File: config.mk
export PLATFORM = ihp-sg13g2
export DESIGN_NAME = cpu_control_fsm_flat
export DESIGN_NICKNAME = d
export VERILOG_FILES = /design/src/rtl/cpu_control_fsm_pkg.sv /design/src/rtl/cpu_control_fsm_if.sv /design/src/rtl/cpu_control_fsm_op_decoder.sv /design/src/rtl/cpu_control_fsm.sv /design/src/flat_wrapper.sv
export SDC_FILE = /design/constraint.sdc
export NUM_CORES = 1
export LEC_CHECK = 0
export BUFFER_PORTS_ARGS = -buffer_cell sg13g2_buf_2
export CAP_MARGIN = 30
export CORE_MARGIN = 25
export CORE_UTILIZATION = 45
export DETAILED_ROUTE_END_ITERATION = 16
export PLACE_DENSITY = 0.67
export SKIP_CTS_REPAIR_TIMING = 1
export SKIP_LAST_GASP = 1
export SYNTH_ARGS = -nofsm -noshare
export SYNTH_HDL_FRONTEND = slang
export SYNTH_HIERARCHICAL = 1
export SYNTH_SLANG_ARGS = --single-unit
File: constraint.sdc
create_clock -name clk -period 1.2 [get_ports clk]
set_input_delay 0.12 -clock clk [delete_from_list [all_inputs] [get_ports clk]]
set_output_delay 0.12 -clock clk [all_outputs]
set_load 0.1 [all_outputs]
File: src/rtl/cpu_control_fsm_pkg.sv
// Shared definitions for the 4-bit CPU control unit: widths, opcodes, ALU codes,
// FSM state encoding and the decoded control word.
package cpu_control_fsm_pkg;

    localparam int unsigned PC_W    = 4;
    localparam int unsigned OP_W    = 4;
    localparam int unsigned IMM_W   = 4;
    localparam int unsigned INSTR_W = OP_W + IMM_W;
    localparam int unsigned ALU_W   = 3;

    localparam logic [OP_W-1:0] OP_NOP = 4'h0;
    localparam logic [OP_W-1:0] OP_LDA = 4'h1;
    localparam logic [OP_W-1:0] OP_LDB = 4'h2;
    localparam logic [OP_W-1:0] OP_ADD = 4'h3;
    localparam logic [OP_W-1:0] OP_SUB = 4'h4;
    localparam logic [OP_W-1:0] OP_AND = 4'h5;
    localparam logic [OP_W-1:0] OP_OR  = 4'h6;
    localparam logic [OP_W-1:0] OP_XOR = 4'h7;
    localparam logic [OP_W-1:0] OP_NOT = 4'h8;
    localparam logic [OP_W-1:0] OP_OUT = 4'h9;
    localparam logic [OP_W-1:0] OP_JMP = 4'hA;
    localparam logic [OP_W-1:0] OP_JZ  = 4'hB;
    localparam logic [OP_W-1:0] OP_HLT = 4'hF;

    // Shared with the datapath ALU.
    localparam logic [ALU_W-1:0] ALU_ADD = 3'd0;
    localparam logic [ALU_W-1:0] ALU_SUB = 3'd1;
    localparam logic [ALU_W-1:0] ALU_AND = 3'd2;
    localparam logic [ALU_W-1:0] ALU_OR  = 3'd3;
    localparam logic [ALU_W-1:0] ALU_XOR = 3'd4;
    localparam logic [ALU_W-1:0] ALU_NOT = 3'd5;

    typedef enum logic [1:0] {
        ST_FETCH   = 2'd0,
        ST_DECODE  = 2'd1,
        ST_EXECUTE = 2'd2,
        ST_HALT    = 2'd3
    } state_t;

    typedef struct packed {
        logic             a_we;
        logic             b_we;
        logic             out_we;
        logic             load_sel;
        logic             is_alu;
        logic [ALU_W-1:0] alu_op;
        logic             is_jmp;
        logic             is_jz;
        logic             is_hlt;
        logic             is_illegal;
    } ctrl_t;

endpackage

File: src/rtl/cpu_control_fsm_if.sv
// Control-unit boundary: ROM fetch port plus the control signals to the datapath.
interface cpu_control_fsm_if;
    import cpu_control_fsm_pkg::*;

    logic [INSTR_W-1:0] instr;
    logic               zero_flag;
    logic [PC_W-1:0]    pc;
    logic [IMM_W-1:0]   imm;
    logic               load_sel;
    logic [ALU_W-1:0]   alu_op;
    logic               a_we;
    logic               b_we;
    logic               out_we;
    logic               halted;
    logic               illegal;

    modport master (
        input  instr, zero_flag,
        output pc, imm, load_sel, alu_op, a_we, b_we, out_we, halted, illegal
    );

    modport slave (
        output instr, zero_flag,
        input  pc, imm, load_sel, alu_op, a_we, b_we, out_we, halted, illegal
    );
endinterface

File: src/rtl/cpu_control_fsm_op_decoder.sv
// Combinational opcode decoder producing the control word for one instruction.
module cpu_control_fsm_op_decoder
    import cpu_control_fsm_pkg::*;
(
    input  logic [OP_W-1:0] op_i,
    output ctrl_t           ctrl_o
);

    always_comb begin
        ctrl_o = '0;
        case (op_i)
            OP_NOP: ;
            OP_LDA: begin
                ctrl_o.a_we     = 1'b1;
                ctrl_o.load_sel = 1'b1;
            end
            OP_LDB: begin
                ctrl_o.b_we     = 1'b1;
                ctrl_o.load_sel = 1'b1;
            end
            OP_ADD, OP_SUB, OP_AND, OP_OR, OP_XOR, OP_NOT: begin
                ctrl_o.a_we   = 1'b1;
                ctrl_o.is_alu = 1'b1;
                // ALU codes are contiguous and start at ADD.
                ctrl_o.alu_op = ALU_ADD + ALU_W'(op_i - OP_ADD);
            end
            OP_OUT: ctrl_o.out_we = 1'b1;
            OP_JMP: ctrl_o.is_jmp = 1'b1;
            OP_JZ:  ctrl_o.is_jz  = 1'b1;
            OP_HLT: ctrl_o.is_hlt = 1'b1;
            default: ctrl_o.is_illegal = 1'b1;
        endcase
    end

endmodule

File: src/rtl/cpu_control_fsm.sv
// Fetch/decode/execute sequencer: 3 cycles per instruction, all outputs registered,
// enables valid only in EXECUTE, PC updated at the end of EXECUTE.
module cpu_control_fsm
    import cpu_control_fsm_pkg::*;
(
    input  logic               clk,
    input  logic               reset,
    input  logic               run,
    cpu_control_fsm_if.master  bus
);

    state_t             state_q, state_d;
    logic [PC_W-1:0]    pc_q, pc_d;
    logic [INSTR_W-1:0] ir_q, ir_d;
    logic [ALU_W-1:0]   alu_op_q, alu_op_d;
    logic               a_we_q, a_we_d;
    logic               b_we_q, b_we_d;
    logic               out_we_q, out_we_d;
    logic               load_sel_q, load_sel_d;
    logic               illegal_q, illegal_d;
    logic               halted_q, halted_d;
    logic               jmp_q, jmp_d;
    logic               jz_q, jz_d;
    logic               hlt_q, hlt_d;
    ctrl_t              dec;

    cpu_control_fsm_op_decoder u_op_decoder (
        .op_i   (ir_q[INSTR_W-1:IMM_W]),
        .ctrl_o (dec)
    );

    always_ff @(posedge clk) begin
        if (reset) begin
            state_q    <= ST_FETCH;
            pc_q       <= '0;
            ir_q       <= '0;
            alu_op_q   <= '0;
            a_we_q     <= 1'b0;
            b_we_q     <= 1'b0;
            out_we_q   <= 1'b0;
            load_sel_q <= 1'b0;
            illegal_q  <= 1'b0;
            halted_q   <= 1'b0;
            jmp_q      <= 1'b0;
            jz_q       <= 1'b0;
            hlt_q      <= 1'b0;
        end else begin
            state_q    <= state_d;
            pc_q       <= pc_d;
            ir_q       <= ir_d;
            alu_op_q   <= alu_op_d;
            a_we_q     <= a_we_d;
            b_we_q     <= b_we_d;
            out_we_q   <= out_we_d;
            load_sel_q <= load_sel_d;
            illegal_q  <= illegal_d;
            halted_q   <= halted_d;
            jmp_q      <= jmp_d;
            jz_q       <= jz_d;
            hlt_q      <= hlt_d;
        end
    end

    // Enables default to 0 so they are high for exactly the EXECUTE cycle.
    always_comb begin
        state_d    = state_q;
        pc_d       = pc_q;
        ir_d       = ir_q;
        alu_op_d   = alu_op_q;
        a_we_d     = 1'b0;
        b_we_d     = 1'b0;
        out_we_d   = 1'b0;
        load_sel_d = 1'b0;
        illegal_d  = 1'b0;
        halted_d   = halted_q;
        jmp_d      = jmp_q;
        jz_d       = jz_q;
        hlt_d      = hlt_q;

        case (state_q)
            ST_FETCH: begin
                if (run) begin
                    ir_d    = bus.instr;
                    state_d = ST_DECODE;
                end
            end
            ST_DECODE: begin
                a_we_d     = dec.a_we;
                b_we_d     = dec.b_we;
                out_we_d   = dec.out_we;
                load_sel_d = dec.load_sel;
                illegal_d  = dec.is_illegal;
                jmp_d      = dec.is_jmp;
                jz_d       = dec.is_jz;
                hlt_d      = dec.is_hlt;
                if (dec.is_alu) begin
                    alu_op_d = dec.alu_op;
                end
                state_d = ST_EXECUTE;
            end
            ST_EXECUTE: begin
                if (hlt_q) begin
                    halted_d = 1'b1;
                    state_d  = ST_HALT;
                end else begin
                    state_d = ST_FETCH;
                    if (jmp_q || (jz_q && bus.zero_flag)) begin
                        pc_d = PC_W'(ir_q[IMM_W-1:0]);
                    end else begin
                        pc_d = pc_q + PC_W'(1);
                    end
                end
            end
            ST_HALT: ;
            default: state_d = ST_FETCH;
        endcase
    end

    assign bus.pc       = pc_q;
    assign bus.imm      = ir_q[IMM_W-1:0];
    assign bus.load_sel = load_sel_q;
    assign bus.alu_op   = alu_op_q;
    assign bus.a_we     = a_we_q;
    assign bus.b_we     = b_we_q;
    assign bus.out_we   = out_we_q;
    assign bus.halted   = halted_q;
    assign bus.illegal  = illegal_q;

endmodule

File: src/flat_wrapper.sv
// flat-port wrapper written by rule: the top's interface ports become plain ports
module cpu_control_fsm_flat import cpu_control_fsm_pkg::*;
  (clk, reset, run, bus_instr, bus_zero_flag, bus_pc, bus_imm, bus_load_sel, bus_alu_op, bus_a_we, bus_b_we, bus_out_we, bus_halted, bus_illegal);
  cpu_control_fsm_if bus_i ();
  input  logic clk;
  input  logic reset;
  input  logic run;
  input wire logic [$bits(bus_i.instr)-1:0] bus_instr;
  input wire logic [$bits(bus_i.zero_flag)-1:0] bus_zero_flag;
  output wire logic [$bits(bus_i.pc)-1:0] bus_pc;
  output wire logic [$bits(bus_i.imm)-1:0] bus_imm;
  output wire logic [$bits(bus_i.load_sel)-1:0] bus_load_sel;
  output wire logic [$bits(bus_i.alu_op)-1:0] bus_alu_op;
  output wire logic [$bits(bus_i.a_we)-1:0] bus_a_we;
  output wire logic [$bits(bus_i.b_we)-1:0] bus_b_we;
  output wire logic [$bits(bus_i.out_we)-1:0] bus_out_we;
  output wire logic [$bits(bus_i.halted)-1:0] bus_halted;
  output wire logic [$bits(bus_i.illegal)-1:0] bus_illegal;
  assign bus_i.instr = bus_instr;
  assign bus_i.zero_flag = bus_zero_flag;
  assign bus_pc = bus_i.pc;
  assign bus_imm = bus_i.imm;
  assign bus_load_sel = bus_i.load_sel;
  assign bus_alu_op = bus_i.alu_op;
  assign bus_a_we = bus_i.a_we;
  assign bus_b_we = bus_i.b_we;
  assign bus_out_we = bus_i.out_we;
  assign bus_halted = bus_i.halted;
  assign bus_illegal = bus_i.illegal;
  cpu_control_fsm u_core (.clk(clk), .reset(reset), .run(run), .bus(bus_i));
endmodule
File: ihp-sg13g2_excerpts/config.mk
# Some lines of ihp-sg13g2/config.mk
# A value set with ?= is a default, which the design's own settings replace.
export DONT_USE_CELLS += \
sg13g2_lgcp_1 \
sg13g2_sighold \
sg13g2_slgcp_1 \
sg13g2_dfrbp_2
export IO_PLACER_V ?= Metal2
export IO_PLACER_H ?= Metal3
export MIN_ROUTING_LAYER    ?= Metal2
export MAX_ROUTING_LAYER    ?= Metal5
File: ihp-sg13g2_excerpts/tech.lef
# Some lines of ihp-sg13g2/lef/sg13g2_tech.lef
LAYER Metal2
  TYPE ROUTING ;
  DIRECTION VERTICAL ;
  PITCH 0.48 ;
  WIDTH 0.20 ;
END Metal2
LAYER Metal3
  TYPE ROUTING ;
  DIRECTION HORIZONTAL ;
  PITCH 0.42 ;
  WIDTH 0.20 ;
END Metal3
LAYER Metal4
  TYPE ROUTING ;
  DIRECTION VERTICAL ;
  PITCH 0.48 ;
  WIDTH 0.20 ;
END Metal4
LAYER Metal5
  TYPE ROUTING ;
  DIRECTION HORIZONTAL ;
  PITCH 0.42 ;
  WIDTH 0.20 ;
END Metal5
# Some lines of ihp-sg13g2/lef/sg13g2_stdcell.lef
SITE CoreSite
  CLASS CORE ;
  SIZE 0.48 BY 3.78 ;
END CoreSite
File: ihp-sg13g2_excerpts/setRC.tcl
# Some lines of ihp-sg13g2/setRC.tcl
# kohm/um and pF/um, for estimates until the routed wires are extracted.
set_layer_rc -layer Metal2 -resistance 2.53519E-03 -capacitance 1.69121E-04
set_layer_rc -layer Metal3 -resistance 1.54329E-03 -capacitance 1.82832E-04
set_layer_rc -layer Metal4 -resistance 6.31424E-04 -capacitance 1.66454E-04
set_layer_rc -layer Metal5 -resistance 6.84051E-04 -capacitance 8.57431E-05
set_wire_rc -signal -resistance 2.07259E-03 -capacitance 1.73072E-04
set_wire_rc -clock -resistance 2.48603E-03 -capacitance 1.44812E-04
File: ihp-sg13g2_excerpts/cells.lib
/* An excerpt, not the whole library; the values are those that the flow read. Cells: for some kinds
   of gate, the type with the most instances after synthesis (run 1). It also covers part of the
   worst setup path after layout (run 1). Some of that path's arcs have their delay table, with only
   the index points near the path's slews and loads. Of an arc's conditions, only those that set its
   delay on the path are kept. The other tables are samples, cut to their first index points. Other
   cells, attributes and tables are omitted. */
/* ihp-sg13g2/lib/sg13g2_stdcell_typ_1p20V_25C.lib */
library (sg13g2_stdcell_typ_1p20V_25C) {
  delay_model : table_lookup;
  capacitive_load_unit (1,pf);
  leakage_power_unit : "1pW";
  time_unit : "1ns";
  voltage_unit : "1V";
  nom_temperature : 25;
  nom_voltage : 1.2;
  operating_conditions (sg13g2_stdcell_typ_1p20V_25C) {
    process : 1;
    temperature : 25;
    voltage : 1.2;
  }
  lu_table_template (TIMING_DELAY_7x7ds1) {
    variable_1 : input_net_transition;
    variable_2 : total_output_net_capacitance;
  }
  power_lut_template (passive_POWER_7x1ds1) {
    variable_1 : input_transition_time;
  }
  cell (sg13g2_a21oi_1) {
    area : 9.072;
    cell_leakage_power : 114.477;
    pin (Y) {
      direction : "output";
      function : "!((A1*A2)+B1)";
      max_capacitance : 0.3;
      timing () {
        related_pin : "A2";
        timing_sense : negative_unate;
        timing_type : combinational;
        cell_fall (TIMING_DELAY_7x7ds1) {
          index_1 ("0.0186, 0.0966");
          index_2 ("0.001, 0.0234");
          values ( \
            "0.0437264, 0.138243", \
            "0.0725252, 0.175583" \
          );
        }
      }
    }
    pin (A1) {
      direction : "input";
      capacitance : 0.00301392;
    }
    pin (A2) {
      direction : "input";
      capacitance : 0.00304949;
    }
    pin (B1) {
      direction : "input";
      capacitance : 0.00287829;
    }
  }
  cell (sg13g2_and2_1) {
    area : 9.072;
    cell_leakage_power : 137.61;
    pin (X) {
      direction : "output";
      function : "(A*B)";
      max_capacitance : 0.3;
    }
    pin (A) {
      direction : "input";
      capacitance : 0.00254256;
    }
    pin (B) {
      direction : "input";
      capacitance : 0.00253612;
    }
  }
  cell (sg13g2_dfrbpq_1) {
    area : 48.9888;
    cell_leakage_power : 510.516;
    pin (Q) {
      direction : "output";
      function : "IQ";
      max_capacitance : 0.3;
      timing () {
        related_pin : "CLK";
        timing_sense : non_unate;
        timing_type : rising_edge;
        cell_fall (TIMING_DELAY_7x7ds1) {
          index_1 ("0.0186, 0.0966");
          index_2 ("0.001, 0.0234, 0.039");
          values ( \
            "0.154285, 0.209118, 0.243731", \
            "0.191894, 0.246853, 0.281603" \
          );
        }
      }
    }
    pin (CLK) {
      direction : "input";
      capacitance : 0.00276968;
      internal_power () {
        rise_power (passive_POWER_7x1ds1) {
          index_1 ("0.0186, 0.0966");
          values ( \
            "0.0110468, 0.0106605" \
          );
        }
      }
    }
    pin (D) {
      direction : "input";
      capacitance : 0.00141962;
    }
    pin (RESET_B) {
      direction : "input";
      capacitance : 0.00508666;
    }
    ff (IQ,IQN) {
      clear : "RESET_B'";
      clocked_on : "CLK";
      next_state : "D";
    }
  }
  cell (sg13g2_nand2_1) {
    area : 7.2576;
    cell_leakage_power : 81.2456;
    pin (Y) {
      direction : "output";
      function : "!(A*B)";
      max_capacitance : 0.3;
      timing () {
        related_pin : "B";
        timing_sense : negative_unate;
        timing_type : combinational;
        cell_rise (TIMING_DELAY_7x7ds1) {
          index_1 ("0.0186, 0.0966");
          index_2 ("0.001, 0.0234, 0.039");
          values ( \
            "0.0264791, 0.090237, 0.133536", \
            "0.0522366, 0.133473, 0.178013" \
          );
        }
      }
    }
    pin (A) {
      direction : "input";
      capacitance : 0.00288593;
    }
    pin (B) {
      direction : "input";
      capacitance : 0.00297812;
    }
  }
  cell (sg13g2_nor2_1) {
    area : 7.2576;
    pin (Y) {
      direction : "output";
      function : "!(A+B)";
      max_capacitance : 0.3;
      timing () {
        related_pin : "A";
        timing_sense : negative_unate;
        timing_type : combinational;
        cell_rise (TIMING_DELAY_7x7ds1) {
          index_1 ("0.0966, 0.174");
          index_2 ("0.001, 0.0234, 0.039");
          values ( \
            "0.0656106, 0.20404, 0.294121", \
            "0.078468, 0.231196, 0.322426" \
          );
        }
      }
    }
    pin (A) {
      direction : "input";
      capacitance : 0.00304068;
    }
    pin (B) {
      direction : "input";
      capacitance : 0.00291906;
    }
  }
  cell (sg13g2_o21ai_1) {
    area : 9.072;
    pin (Y) {
      direction : "output";
      function : "!((A1+A2)*B1)";
      max_capacitance : 0.3;
      timing () {
        related_pin : "B1";
        timing_sense : negative_unate;
        timing_type : combinational;
        when : "(!A1 * A2)";
        cell_rise (TIMING_DELAY_7x7ds1) {
          index_1 ("0.0186, 0.0966, 0.174, 0.3294");
          index_2 ("0.001, 0.0234");
          values ( \
            "0.0262113, 0.103863", \
            "0.049992, 0.147256", \
            "0.0625123, 0.18345", \
            "0.0802571, 0.241576" \
          );
        }
      }
    }
    pin (A1) {
      direction : "input";
      capacitance : 0.00337155;
    }
    pin (A2) {
      direction : "input";
      capacitance : 0.0033406;
    }
    pin (B1) {
      direction : "input";
      capacitance : 0.00320963;
    }
  }
}
---- Word-level counts from Yosys, hierarchy flattened ----
Index checks and enable logic that the tools add are counted.
word-level totals
  bits in registers ....................... 26
  input port bits ......................... 12
  output and inout bits ................... 17
operators by class
  add/subtract/negate cells ............... 2
  equal/unequal tests ..................... 15
  mux-type cells .......................... 13
  bitwise gates (word level) .............. 2
  reduce and logical (&&, ||, !) cells .... 15
operators with widths
  cell                   number
  $eq A4 B4 Y1 const B   5
  $eq A4 B3 Y1 const B   4
  $reduce_or A13 Y1      1
  $reduce_and A2 Y1      5
  $eq A4 B2 Y1 const B   2
  $mux W1                8
  $mux W4                2
  $reduce_or A7 Y1       1
  $pmux W2 S3            1
  $reduce_or A6 Y1       1
  $add A4 B1 Y4 const B  1
  $eq A4 B1 Y1 const B   1
  $logic_not A4 Y1       1
  $mux W2                2
  $reduce_or A2 Y1       2
  $reduce_bool A3 Y1     1
  $sub A3 B2 Y3 const B  1
  $eq A2 B1 Y1 const B   1
  $eq A2 B2 Y1 const B   1
  $logic_not A2 Y1       1
  $ne A2 B2 Y1 const B   1
  $not A1 Y1             2
  $logic_and A1 B1 Y1    1
  $logic_or A1 B1 Y1     1

---- Longest topological paths before layout ----
Gate-level depths: netlist (run 1).
  depth after elaboration ................. 4
  gate-level depth with buffers ........... 6
  mapped depth without buffers ............ 6

---- Modules after synthesis ----
Netlist (run 1), hierarchy kept.
modules (own cells, without submodules)
  module                      instances  cells an instance  area each (µm²)  sequential area each (µm²)
  cpu_control_fsm             1          127                2171.8           1273.7
  cpu_control_fsm_op_decoder  1          23                 203.2            0.0

---- Worst setup path before layout (run 1) ----
Ideal clock, no wire load.
  kind .................................... reg2reg
  from .................................... reg u_core.pc_q[1], in the netlist u_core/bus.pc[1]
  to ...................................... reg u_core.pc_q[2], in the netlist u_core/bus.pc[2]
  arrival ................................. 0.899 ns
  data required time ...................... 1.074 ns
  setup slack ............................. 0.175 ns
  cell stages (with the launch flop) ...... 5
  clock period less this slack ............ 1.025 ns
  cells stage by stage .................... dfrbpq_1 -> nand2_1 -> and2_1 -> o21ai_1 -> a21oi_1
on the way
  longest elaborated chain between the ends .. 2
ends and longest elaborated chain
  item                      line                    source
  start: declaration        cpu_control_fsm.sv:13   logic [PC_W-1:0] pc_q, pc_d;
  start signal: assignment  cpu_control_fsm.sv:49   pc_q <= pc_d;
  $add A4 B1 Y4             cpu_control_fsm.sv:110  pc_d = pc_q + PC_W'(1);
  $mux W4                   cpu_control_fsm.sv:107  if (jmp_q || (jz_q && bus.zero_flag)) begin
No other way between the ends.
A chain may end at the register's enable or synchronous reset.

---- Cells and area after synthesis (run 1), for the excerpt's cell types ----
instances and area
  cell              number  area of all instances (µm²)
  nand2_1           31      225.0
  dfrbpq_1          26      1273.7
  a21oi_1           21      190.5
  and2_1            12      108.9
  o21ai_1           11      99.8
  nor2_1            8       58.1
  other types (18)  41      419.1
  all cells         150     2375.0

---- Worst setup path after layout (run 1), arc by arc ----
Extracted parasitics: loads include the wires, and delays are computed at the effective capacitance, not at the whole load.
start of the path
  kind .................................... reg2reg
  clock arrival at the launching flip-flop .. 0.1960 ns
arcs
  cell      arc       edge in and out  wire delay to the input (ns)  slew at the input (ns)  fanout  load capacitance (pF)  cell delay (ns)
  dfrbpq_1  CLK -> Q  rise -> fall     0.0000                        0.0480                  8       0.0338                 0.2460
  nor2_1    A -> Y    fall -> rise     0.0005                        0.1088                  2       0.0081                 0.1122
  nand3_1   C -> Y    rise -> fall     0.0001                        0.0925                  3       0.0113                 0.1459
  o21ai_1   B1 -> Y   fall -> rise     0.0001                        0.1210                  4       0.0151                 0.1196
  nand2_1   A -> Y    rise -> fall     0.0002                        0.1800                  3       0.0103                 0.1230
  nand2_1   B -> Y    fall -> rise     0.0000                        0.0944                  1       0.0053                 0.0671
  a21oi_1   A2 -> Y   rise -> fall     0.0001                        0.0483                  1       0.0027                 0.0622
at the end point
  arrival ................................. 1.0729 ns
  data required time ...................... 1.2826 ns
  setup slack ............................. 0.2097 ns

==> results of run 1 <==
[cell type report]
cell class | instances | area [µm²]
flip-flops and latches | 26 | 1270
repair buffers | 33 | 290
clock buffers | 5 | 72.6
inverters | 5 | 27.2
multi-input cells | 110 | 985
tie cells | 26 | 189
fillers | 282 | 2050
clock inverters | 2 | 10.9
[placed cells by master (no fill, tap or decap)]
cell       n
nand2b_2   2
nand3b_1   1
nor4_2     1
nand3_1    5
a21oi_1   21
nor2_2     2
buf_4      5
inv_1      7
dfrbpq_1  26
nand2b_1   2
a21o_1     1
and2_1    12
nor2b_1    1
buf_1      5
nor2_1     8
o21ai_1   11
buf_2     28
nor2b_2    3
tiehi     26
nor4_1     1
xnor2_1    1
nand2_1   31
nor3_1     6
a221oi_1   1
[state kept, by name, indices dropped and copies added, names as in the netlist, 2 cells and up]
register / cells
u_core/bus.pc: 4
u_core/bus.alu_op: 3
u_core/ir_q: 8
u_core/state_q: 2
[cells in the mapped netlist, drive strengths merged]
| master | count | area [µm²] |
|---|---|---|
| a21o | 1 | 12.7 |
| a21oi | 21 | 191 |
| a221oi | 1 | 14.5 |
| and2 | 12 | 109 |
| buf | 8 | 81.6 |
| dfrbpq | 26 | 1270 |
| inv | 5 | 27.2 |
| nand2 | 31 | 225 |
| nand2b | 4 | 47.2 |
| nand3 | 5 | 45.4 |
| nand3b | 1 | 12.7 |
| nor2 | 10 | 79.8 |
| nor2b | 4 | 47.2 |
| nor3 | 6 | 54.4 |
| nor4 | 2 | 32.7 |
| o21ai | 11 | 99.8 |
| tiehi | 1 | 7.26 |
| xnor2 | 1 | 14.5 |
[how the worst min path moves through the flow]
stage / endpoint / slack, ns / depth (start not counted)
2_1_floorplan: u_core/state_q[0] / 0.18 / 1
3_3_place_gp: u_core/bus.halted / 0.28 / 2
3_5_place_dp: u_core/bus.halted / 0.28 / 2
4_1_cts: u_core/bus.halted / 0.07 / 2
5_1_grt: u_core/bus.halted / 0.07 / 2
6_report: u_core/bus.halted / 0.07 / 2
[cells by family after synthesis]
family / Yosys count / synth area share (%)
DFF: 26 / 53.6
buffers and inverters: 13 / 4.58
other: 1 / 0.306
xor gates and xnor gates: 1 / 0.611
and+or+nand+nor: 75 / 27.5
AOI/OAI and AO/OA: 34 / 13.4
[power by group through the flow]
stage / combinational (W) / sequential, W / clock [W]
after floorplan: 0.000111 / 0.00125 / 0
after global placement: 0.000159 / 0.00124 / 0
after detailed placement: 0.000162 / 0.00124 / 0
after CTS: 0.000162 / 0.00122 / 0.000361
after global routing: 0.000179 / 0.00122 / 0.000393
final: 0.000163 / 0.00122 / 0.000351
[routing by layer]
metal	share of wire [%]	vias up
Metal4	1.6	0
Metal1	-	604
Metal5	0	-
Metal2	52	439
Metal3	46	26
[metrics by stage]
step,cell area [µm²],setup slack [ns]
finish,2850,0.210
global route,2850,0.104
CTS,2850,0.222
detailed placement,2770,0.235
global placement,2770,0.284
floorplan,2560,0.175
[critical path: cells and delay by family (launching register included)]
kind               cells  cell delay (ns)
AOI/OAI and AO/OA      2             0.18
DFF                    1             0.25
and+or+nand+nor        4             0.45
==> flow_metrics.py, run 1 <==
metrics = {
    "min_path": {
        "hold_class": "input port to register",
        "hp-start": "reset",
    },
    "critical_path": {
        "r2r_start": "u_core/ir_q[4]",
        "crit_chain": "nor2_1 > nand3_1 > o21ai_1 > nand2_1 > nand2_1 > a21oi_1",
        "critPathSlowestCell": "dfrbpq_1",
        "cpPeakStageDelay_ns": 0.25,
        "cpMostUsedCell": "nand2_1",
        "r2r_slack_ns": 0.21,
        "startpoint": "u_core/ir_q[4]",
        "critical_path_class": "register to register",
        "startpoint_type": "register",
        "critPathRequiredTime_ns": 1.28,
        "crit_path_end_kind": "register",
        "cp-endpoint": "u_core/bus.alu_op[0]",
        "reg2regPathDepth": 6,
        "crit_fanout": 8,
        "worstPathArrival_ns": 1.07,
        "r2r-end": "u_core/bus.alu_op[0]",
    },
    "clock_network": {
        "cts_tree": "built",
        "clkTransAtPathRegs_ns": 0.05,
        "ctsHtreeMaxLevel": 2,
        "cts_inserted_buffers": 5,
        "clock-sinks": 26,
        "cts-root-buf": "buf_4",
        "clk_path_buf_depth": 2,
        "clock_latency_ns": 0.20,
    },
    "logic_synthesis": {
        "ys_ff_latch": 26,
        "syn_inst": 150,
        "synth_area_mm2": 0.00238,
        "syn_area_per_cell_um2": 15.8,
        "synth_seq_area_share_pct": 53.6,
        "ys_types": 24,
        "yosysWarnings": 5,
    },
    "placed_design": {
        "dp.cells": 200,
        "port_buffers": 28,
        "gp_congestion": 0.480,
        "dp_hpwl_mm": 3.32,
    },
    "drt": {
        "via_per_inst": 5.16,
        "dr_wl_metal3_mm": 1.91,
        "ant_nets": 0,
        "drt-initial-drc-count": 57,
        "wl_metal4_um": 65,
        "detail_route.wl_per_cell_um": 20.1,
        "vias": 1069,
        "drt-total-wl_mm": 4.15,
        "post-route-drc-count": 0,
        "wl_metal2_mm": 2.18,
        "dr.pass1.iters": 4,
    },
    "cells_and_area": {
        "antenna_cells": 0,
        "drive_gt1_share_pct": 19.8,
        "final_core_util_pct": 58.1,
        "layout.nets": 219,
        "area_growth_pct": 19.9,
        "fin_cells": 207,
    },
    "power_and_ir_drop": {
        "power_density_mw_per_mm2": 609,
        "seq_power_share_pct": 70.4,
        "p_sw_w": 0.000325,
        "p_comb_share_pct": 9.4,
        "power_w": 0.00173,
        "internal-power_w": 0.00141,
        "clockPowerShare_pct": 20.2,
        "leakagePower_nw": 138,
        "swShare_pct": 18.8,
        "peakVddDrop_mv": 10.3,
    },
    "global_route": {
        "busiest_layer": "Metal2",
        "grt_pass1_wl_mm": 6.60,
        "use_metal4_pct": 0,
        "grt-ovfl-total": 0,
        "antenna_found_initial": 0,
        "grt_pass1_vias": 1079,
        "grt_max_degree": 9,
        "grt_usage_pct": 3.92,
        "grtUsagemetal2_pct": 9.73,
        "use_metal3_pct": 6.31,
    },
    "timing": {
        "rsz0062_at_grt": "false",
        "holdWs_ns": 0.0729,
        "drv_fanout": 0,
        "finalMaxSlewViolations": 0,
        "setup_viol": 0,
        "tns_ns": 0,
        "hold_viol_final": 0,
        "post-route-min-period_ns": 0.990,
        "slew_headroom_pct": 91.2,
        "tightest_slew_ns": 0.221,
        "finClkSkew_ns": 0.00355,
        "post-route-period-util_pct": 82.5,
        "max_freq_mhz": 1010,
    },
    "job": {
        "cap_violations": 0,
    },
    "die": {
        "initial_core_util_pct": 48.5,
        "die_area_mm2": 0.0150,
        "die_w_um": 123,
        "nWellTaps": 0,
        "num_io_pins": 29,
        "row_count": 18,
        "coreArea_mm2": 0.00490,
        "die_h_um": 123,
    },
    "outcome": {
        "run_status": "completed",
    },
}
Note: power is estimated with default switching activity, not from simulation.
==> inputs of run 2 (changes only) <==
==> constraint.sdc (replaced) <==
create_clock -name clk -period 1 [get_ports clk]
set_input_delay 0.1 -clock clk [delete_from_list [all_inputs] [get_ports clk]]
set_output_delay 0.1 -clock clk [all_outputs]
set_load 0.1 [all_outputs]
==> run 2 against run 1 <==
Non-clock buffer count rose by 3. Power grew 20%. Global-route usage about the same. Clock skew down 0.0015 ns. Worst hold slack better by 0.0016 ns. Sequential share of layout area decreased by 0.28 points. Fmax increased by 7.5%.
==> flow_metrics.py, run 2 (synthesized netlist as in run 1, its figures left out) <==
metrics = {
    "cells_and_area": {
        "top_register": "u_core/ir_q",
        "fillers": 286,
        "antenna_cells": 0,
        "final_cell_mix": "30 x nand2_1, 29 x buf_2, 26 x tiehi, 22 x dfrbpq_1, 21 x a21oi_1",
        "final_common_cell": "nand2_1",
        "largest_reg_flops": 8,
        "multi_input_area_um2": 989,
        "drive_gt1_share_pct": 22.4,
        "area_growth_pct": 21.4,
        "ff_latch_area_mm2": 0.00128,
        "finish.instance_area_mm2": 0.00288,
        "layout.nets": 222,
    },
    "global_route": {
        "grt_max_degree": 9,
        "grt_usage_pct": 3.94,
        "grt-ovfl-total": 0,
        "grt_pass1_wl_mm": 6.80,
        "grt_pass1_vias": 1081,
        "antenna_found_initial": 0,
    },
    "placed_design": {
        "port_buffers": 28,
        "gp_congestion": 0.483,
        "placed_area_mm2": 0.00278,
        "dp_hpwl_mm": 3.45,
    },
    "clock_network": {
        "cts-root-buf": "buf_4",
        "cts_tree": "built",
        "ctsHtreeMaxLevel": 2,
        "clk_path_buf_depth": 2,
        "clkTransAtPathRegs_ns": 0.05,
        "cts_inserted_buffers": 5,
        "clock-sinks": 26,
        "clock_latency_ns": 0.19,
    },
    "drt": {
        "dr.pass1.iters": 4,
        "via_per_inst": 5.33,
        "vias": 1119,
        "wl_metal2_mm": 2.14,
        "drt-initial-drc-count": 26,
        "wl_metal4_um": 79,
        "ant_nets": 0,
        "dr_wl_metal3_mm": 2.01,
        "drt-total-wl_mm": 4.23,
        "post-route-drc-count": 0,
        "highest_layer": "Metal4",
        "detail_route.wl_per_cell_um": 20.1,
    },
    "timing": {
        "max_freq_mhz": 1090,
        "finalMaxSlewViolations": 0,
        "setup_viol": 0,
        "holdWs_ns": 0.0746,
        "hold_viol_final": 0,
        "finClkSkew_ns": 0.00201,
        "drv_fanout": 0,
        "post-route-period-util_pct": 92.2,
        "post-route-min-period_ns": 0.922,
        "tns_ns": 0,
        "slew_headroom_pct": 91.2,
        "tightest_slew_ns": 0.222,
    },
    "critical_path": {
        "cpPeakStageDelay_ns": 0.21,
        "crit_chain": "nor2_1 > nand3_1 > o21ai_1 > nand3_1 > a21oi_1",
        "crit_buf_inv": 0,
        "critPathTopFamily": "simple AND/OR/NAND/NOR gates",
        "reg2regPathDepth": 5,
        "r2r_slack_ns": 0.08,
        "worstPathArrival_ns": 0.99,
        "r2r-end": "u_core/bus.alu_op[1]",
        "startpoint_type": "register",
        "critical_path_class": "register to register",
        "critPathRequiredTime_ns": 1.07,
        "cpMostUsedCell": "nand3_1",
        "r2r_start": "u_core/ir_q[4]",
        "critPathSlowestCell": "dfrbpq_2",
        "crit_fanout": 6,
        "crit_path_end_kind": "register",
    },
    "outcome": {
        "run_status": "completed",
    },
    "die": {
        "row_count": 18,
        "coreArea_mm2": 0.00490,
        "die_h_um": 123,
        "initial_core_util_pct": 48.5,
        "die_area_mm2": 0.0150,
        "num_io_pins": 29,
        "nWellTaps": 0,
        "die_w_um": 123,
    },
    "power_and_ir_drop": {
        "leakagePower_nw": 135,
        "power_density_mw_per_mm2": 720,
        "peakVddDrop_mv": 5.62,
    },
    "min_path": {
        "hp-start": "bus_instr[6]",
        "holdPathStages": 3,
        "hold_end": "u_core/ir_q[6]",
        "hold_class": "input port to register",
    },
    "job": {
        "cap_violations": 0,
    },
}
[run 2: area by class of cell]
type | instances | area share, %
Sequential cell | 26 | 44.4
Clock buffer | 5 | 2.52
Timing Repair Buffer | 36 | 10.9
Inverter | 5 | 0.944
Tie cell | 26 | 6.55
Multi-Input combinational cell | 110 | 34.3
Clock inverter | 2 | 0.378
[run 2: routing by layer]
layer   up-vias  GRT usage (%)
Metal2      484           9.43
Metal1      612              -
Metal5        -              0
Metal4        0              0
Metal3       23           6.63
[run 2: how the worst max path moves through the flow]
stage,depth (start not counted),endpoint,slack (ns),from
after floorplan,4,u_core/bus.pc[3],0.02,u_core/bus.pc[2]
final,5,u_core/bus.alu_op[1],0.08,u_core/ir_q[4]
after CTS,6,u_core/bus.alu_op[1],0.03,u_core/ir_q[4]
after global routing,5,u_core/bus.alu_op[1],-0.004,u_core/ir_q[4]
after global placement,6,u_core/bus.alu_op[2],0.11,u_core/ir_q[4]
after detailed placement,6,u_core/bus.alu_op[1],0.04,u_core/ir_q[4]
[run 2: report_power, final]
part / internal [W] / switching, W
Clock: 0.000191 / 0.000215
Sequential: 0.00144 / 0.0000224
Combinational: 0.0000622 / 0.000141
Total: 0.00170 / 0.000378
[run 2: stage by stage]
step	std cells	power [W]	utilization, %	setup slack, ns
floorplan	175	0.00163	-	0.0249
global placement	202	0.00168	56.8	0.108
detailed placement	202	0.00168	56.8	0.0418
CTS	209	0.00209	58.5	0.0302
global route	210	0.00215	58.9	-0.00363
finish	210	0.00208	58.9	0.0785
[run 2: worst reg2reg max path: cells and delay by family (launching register included)]
family             cells  stage delay, ns
AOI/OAI and AO/OA      2            0.22
and+or+nand+nor        3            0.37
DFF                    1            0.21
==> inputs of run 3 (changes only) <==
--- a/config.mk
+++ b/config.mk
@@ -11,8 +11,10 @@
 export CORE_UTILIZATION = 45
 export DETAILED_ROUTE_END_ITERATION = 16
 export PLACE_DENSITY = 0.67
+export SETUP_SLACK_MARGIN = 0.3
 export SKIP_CTS_REPAIR_TIMING = 1
 export SKIP_LAST_GASP = 1
+export SLEW_MARGIN = 20
 export SYNTH_ARGS = -nofsm -noshare
 export SYNTH_HDL_FRONTEND = slang
 export SYNTH_HIERARCHICAL = 1
==> run 3 against run 2 <==
Power up 5.1%. Combinational power up 39%. Design area up 18%. Critical path type unchanged. Largest power group unchanged.
==> flow_metrics.py, run 3 (synthesized netlist as in run 1, its figures left out) <==
metrics = {
    "critical_path": {
        "reg2regPathDepth": 6,
        "crit_path_end_kind": "register",
        "r2r_slack_ns": 0.05,
        "crit_fanout": 5,
        "critPathTopFamily": "simple AND/OR/NAND/NOR gates",
        "crit_chain": "buf_1 > nand2b_1 > o21ai_1 > and2_1 > nand3_1 > a21oi_1",
        "crit_buf_inv": 1,
        "r2r-end": "u_core/bus.alu_op[0]",
        "critPathRequiredTime_ns": 1.07,
        "r2r_start": "u_core/ir_q[7]",
        "critical_path_class": "register to register",
        "worstPathArrival_ns": 1.02,
        "cpPeakStageDelay_ns": 0.21,
        "critPathSlowestCell": "dfrbpq_2",
        "startpoint_type": "register",
    },
    "power_and_ir_drop": {
        "leakagePower_nw": 115,
        "peakVddDrop_mv": 6.25,
        "power_density_mw_per_mm2": 640,
    },
    "die": {
        "nWellTaps": 0,
        "die_area_mm2": 0.0150,
        "coreArea_mm2": 0.00490,
        "row_count": 18,
        "die_w_um": 123,
        "initial_core_util_pct": 48.5,
        "die_h_um": 123,
        "num_io_pins": 29,
    },
    "cells_and_area": {
        "final_core_util_pct": 69.6,
        "top_register": "u_core/ir_q",
        "fillers": 247,
        "finish.instance_area_mm2": 0.00341,
        "drive_gt1_share_pct": 39.9,
        "antenna_cells": 0,
        "largest_reg_flops": 8,
        "final_cell_mix": "26 x tiehi, 20 x buf_1, 18 x nand2_1, 17 x a21oi_1, 17 x dfrbpq_2",
        "final_common_cell": "tiehi",
        "area_growth_pct": 43.5,
        "layout.nets": 239,
    },
    "timing": {
        "tns_ns": 0,
        "finalMaxSlewViolations": 0,
        "max_freq_mhz": 1050,
        "tightest_slew_ns": 0.210,
        "hold_viol_final": 0,
        "finClkSkew_ns": 0.00602,
        "setup_viol": 0,
        "post-route-min-period_ns": 0.951,
        "drv_fanout": 0,
        "post-route-period-util_pct": 95.1,
        "rsz0062_at_grt": "true",
        "slew_headroom_pct": 91.6,
    },
    "job": {
        "cap_violations": 0,
    },
    "min_path": {
        "holdPathStages": 3,
        "hold_end": "u_core/ir_q[6]",
        "hp-start": "bus_instr[6]",
        "hold_class": "input port to register",
    },
    "clock_network": {
        "ctsHtreeMaxLevel": 2,
        "cts_tree": "built",
        "clkTransAtPathRegs_ns": 0.05,
        "cts_inserted_buffers": 5,
        "clock-sinks": 26,
        "cts-root-buf": "buf_4",
        "clk_path_buf_depth": 2,
        "clock_latency_ns": 0.20,
    },
    "placed_design": {
        "port_buffers": 28,
        "gp_congestion": 0.505,
        "placed_area_mm2": 0.00279,
        "dp_hpwl_mm": 3.58,
    },
    "drt": {
        "via_per_inst": 5.27,
        "ant_nets": 0,
        "vias": 1202,
        "drt-initial-drc-count": 48,
        "detail_route.wl_per_cell_um": 21.9,
        "post-route-drc-count": 0,
        "drt-total-wl_mm": 4.99,
        "dr.pass1.iters": 4,
    },
    "global_route": {
        "grt_pass1_wl_mm": 7.14,
        "grt-ovfl-total": 0,
        "antenna_found_initial": 0,
        "grt_pass1_vias": 1158,
        "grt_max_degree": 9,
        "grt_usage_pct": 4.12,
    },
    "outcome": {
        "run_status": "completed",
    },
}
-- run 3: cell types whose count changed in the layout (fill, tap and decap cells not counted), moves of 4 or more --
| cell | previous run | this run |
|---|---|---|
| dfrbpq_1 | 22 | 9 |
| nor3_1 | 6 | 2 |
| a21oi_1 | 21 | 17 |
| nor3_2 | 0 | 4 |
| nand2_2 | 1 | 13 |
| buf_8 | 0 | 15 |
| nand2_1 | 30 | 18 |
| dfrbpq_2 | 4 | 17 |
| a21oi_2 | 0 | 4 |
| buf_2 | 29 | 13 |
| buf_1 | 7 | 20 |
| buf_4 | 5 | 11 |
-- run 3: routing by layer --
layer / GRT usage [%] / part of all wire [%] / up-vias / wire length [µm]
Metal1: - / - / 647 / -
Metal2: 9.93 / 54 / 525 / 2710
Metal3: 6.86 / 43 / 30 / 2150
Metal4: 0 / 2.6 / 0 / 131
Metal5: 0 / 0 / - / 0
-- run 3: worst max path at each step --
stage	cells after the start	slack, ns	endpoint	from
final	6	0.05	u_core/bus.alu_op[0]	u_core/ir_q[7]
after global routing	5	-0.02	u_core/bus.alu_op[1]	u_core/ir_q[4]
after CTS	6	0.07	u_core/bus.alu_op[0]	u_core/ir_q[4]
after detailed placement	6	0.09	u_core/bus.alu_op[0]	u_core/ir_q[4]
after global placement	6	0.16	u_core/bus.alu_op[0]	u_core/ir_q[6]
after floorplan	6	0.18	u_core/bus.alu_op[1]	u_core/ir_q[6]
-- run 3: stage by stage --
stage | worst slack [ns] | power [W] | hold slack (ns) | instances
2_1_floorplan | 0.183 | 0.00164 | 0.159 | 175
3_3_place_gp | 0.159 | 0.00168 | 0.272 | 199
3_5_place_dp | 0.0852 | 0.00169 | 0.276 | 199
4_1_cts | 0.0705 | 0.00211 | 0.0620 | 207
5_1_grt | -0.0152 | 0.00226 | 0.0532 | 228
6_report | 0.0494 | 0.00218 | 0.0689 | 228
-- run 3: cell type report --
| cell class | instances | area, µm² | share of cell area [%] |
|---|---|---|---|
| clock buffer | 6 | 79.8 | 2.34 |
| clock inverter | 2 | 10.9 | 0.319 |
| inverter | 5 | 29.0 | 0.852 |
| multi-input combinational | 110 | 1100 | 32.2 |
| sequential | 26 | 1300 | 38.3 |
| tie | 26 | 189 | 5.54 |
| timing repair buffer | 53 | 697 | 20.4 |
-- run 3: where the power goes --
| part | switching, W | total, W | internal [W] |
|---|---|---|---|
| combinational | 0.000167 | 0.000282 | 0.000115 |
| sequential | 0.0000253 | 0.00148 | 0.00145 |
| clock | 0.000221 | 0.000424 | 0.000202 |
-- run 3: worst register-to-register path, stage by stage, from the launching register on --
cell and delay [ns]:
dfrbpq_2 0.21, buf_1 0.11, nand2b_1 0.15, o21ai_1 0.07
and2_1 0.11, nand3_1 0.09, a21oi_1 0.08
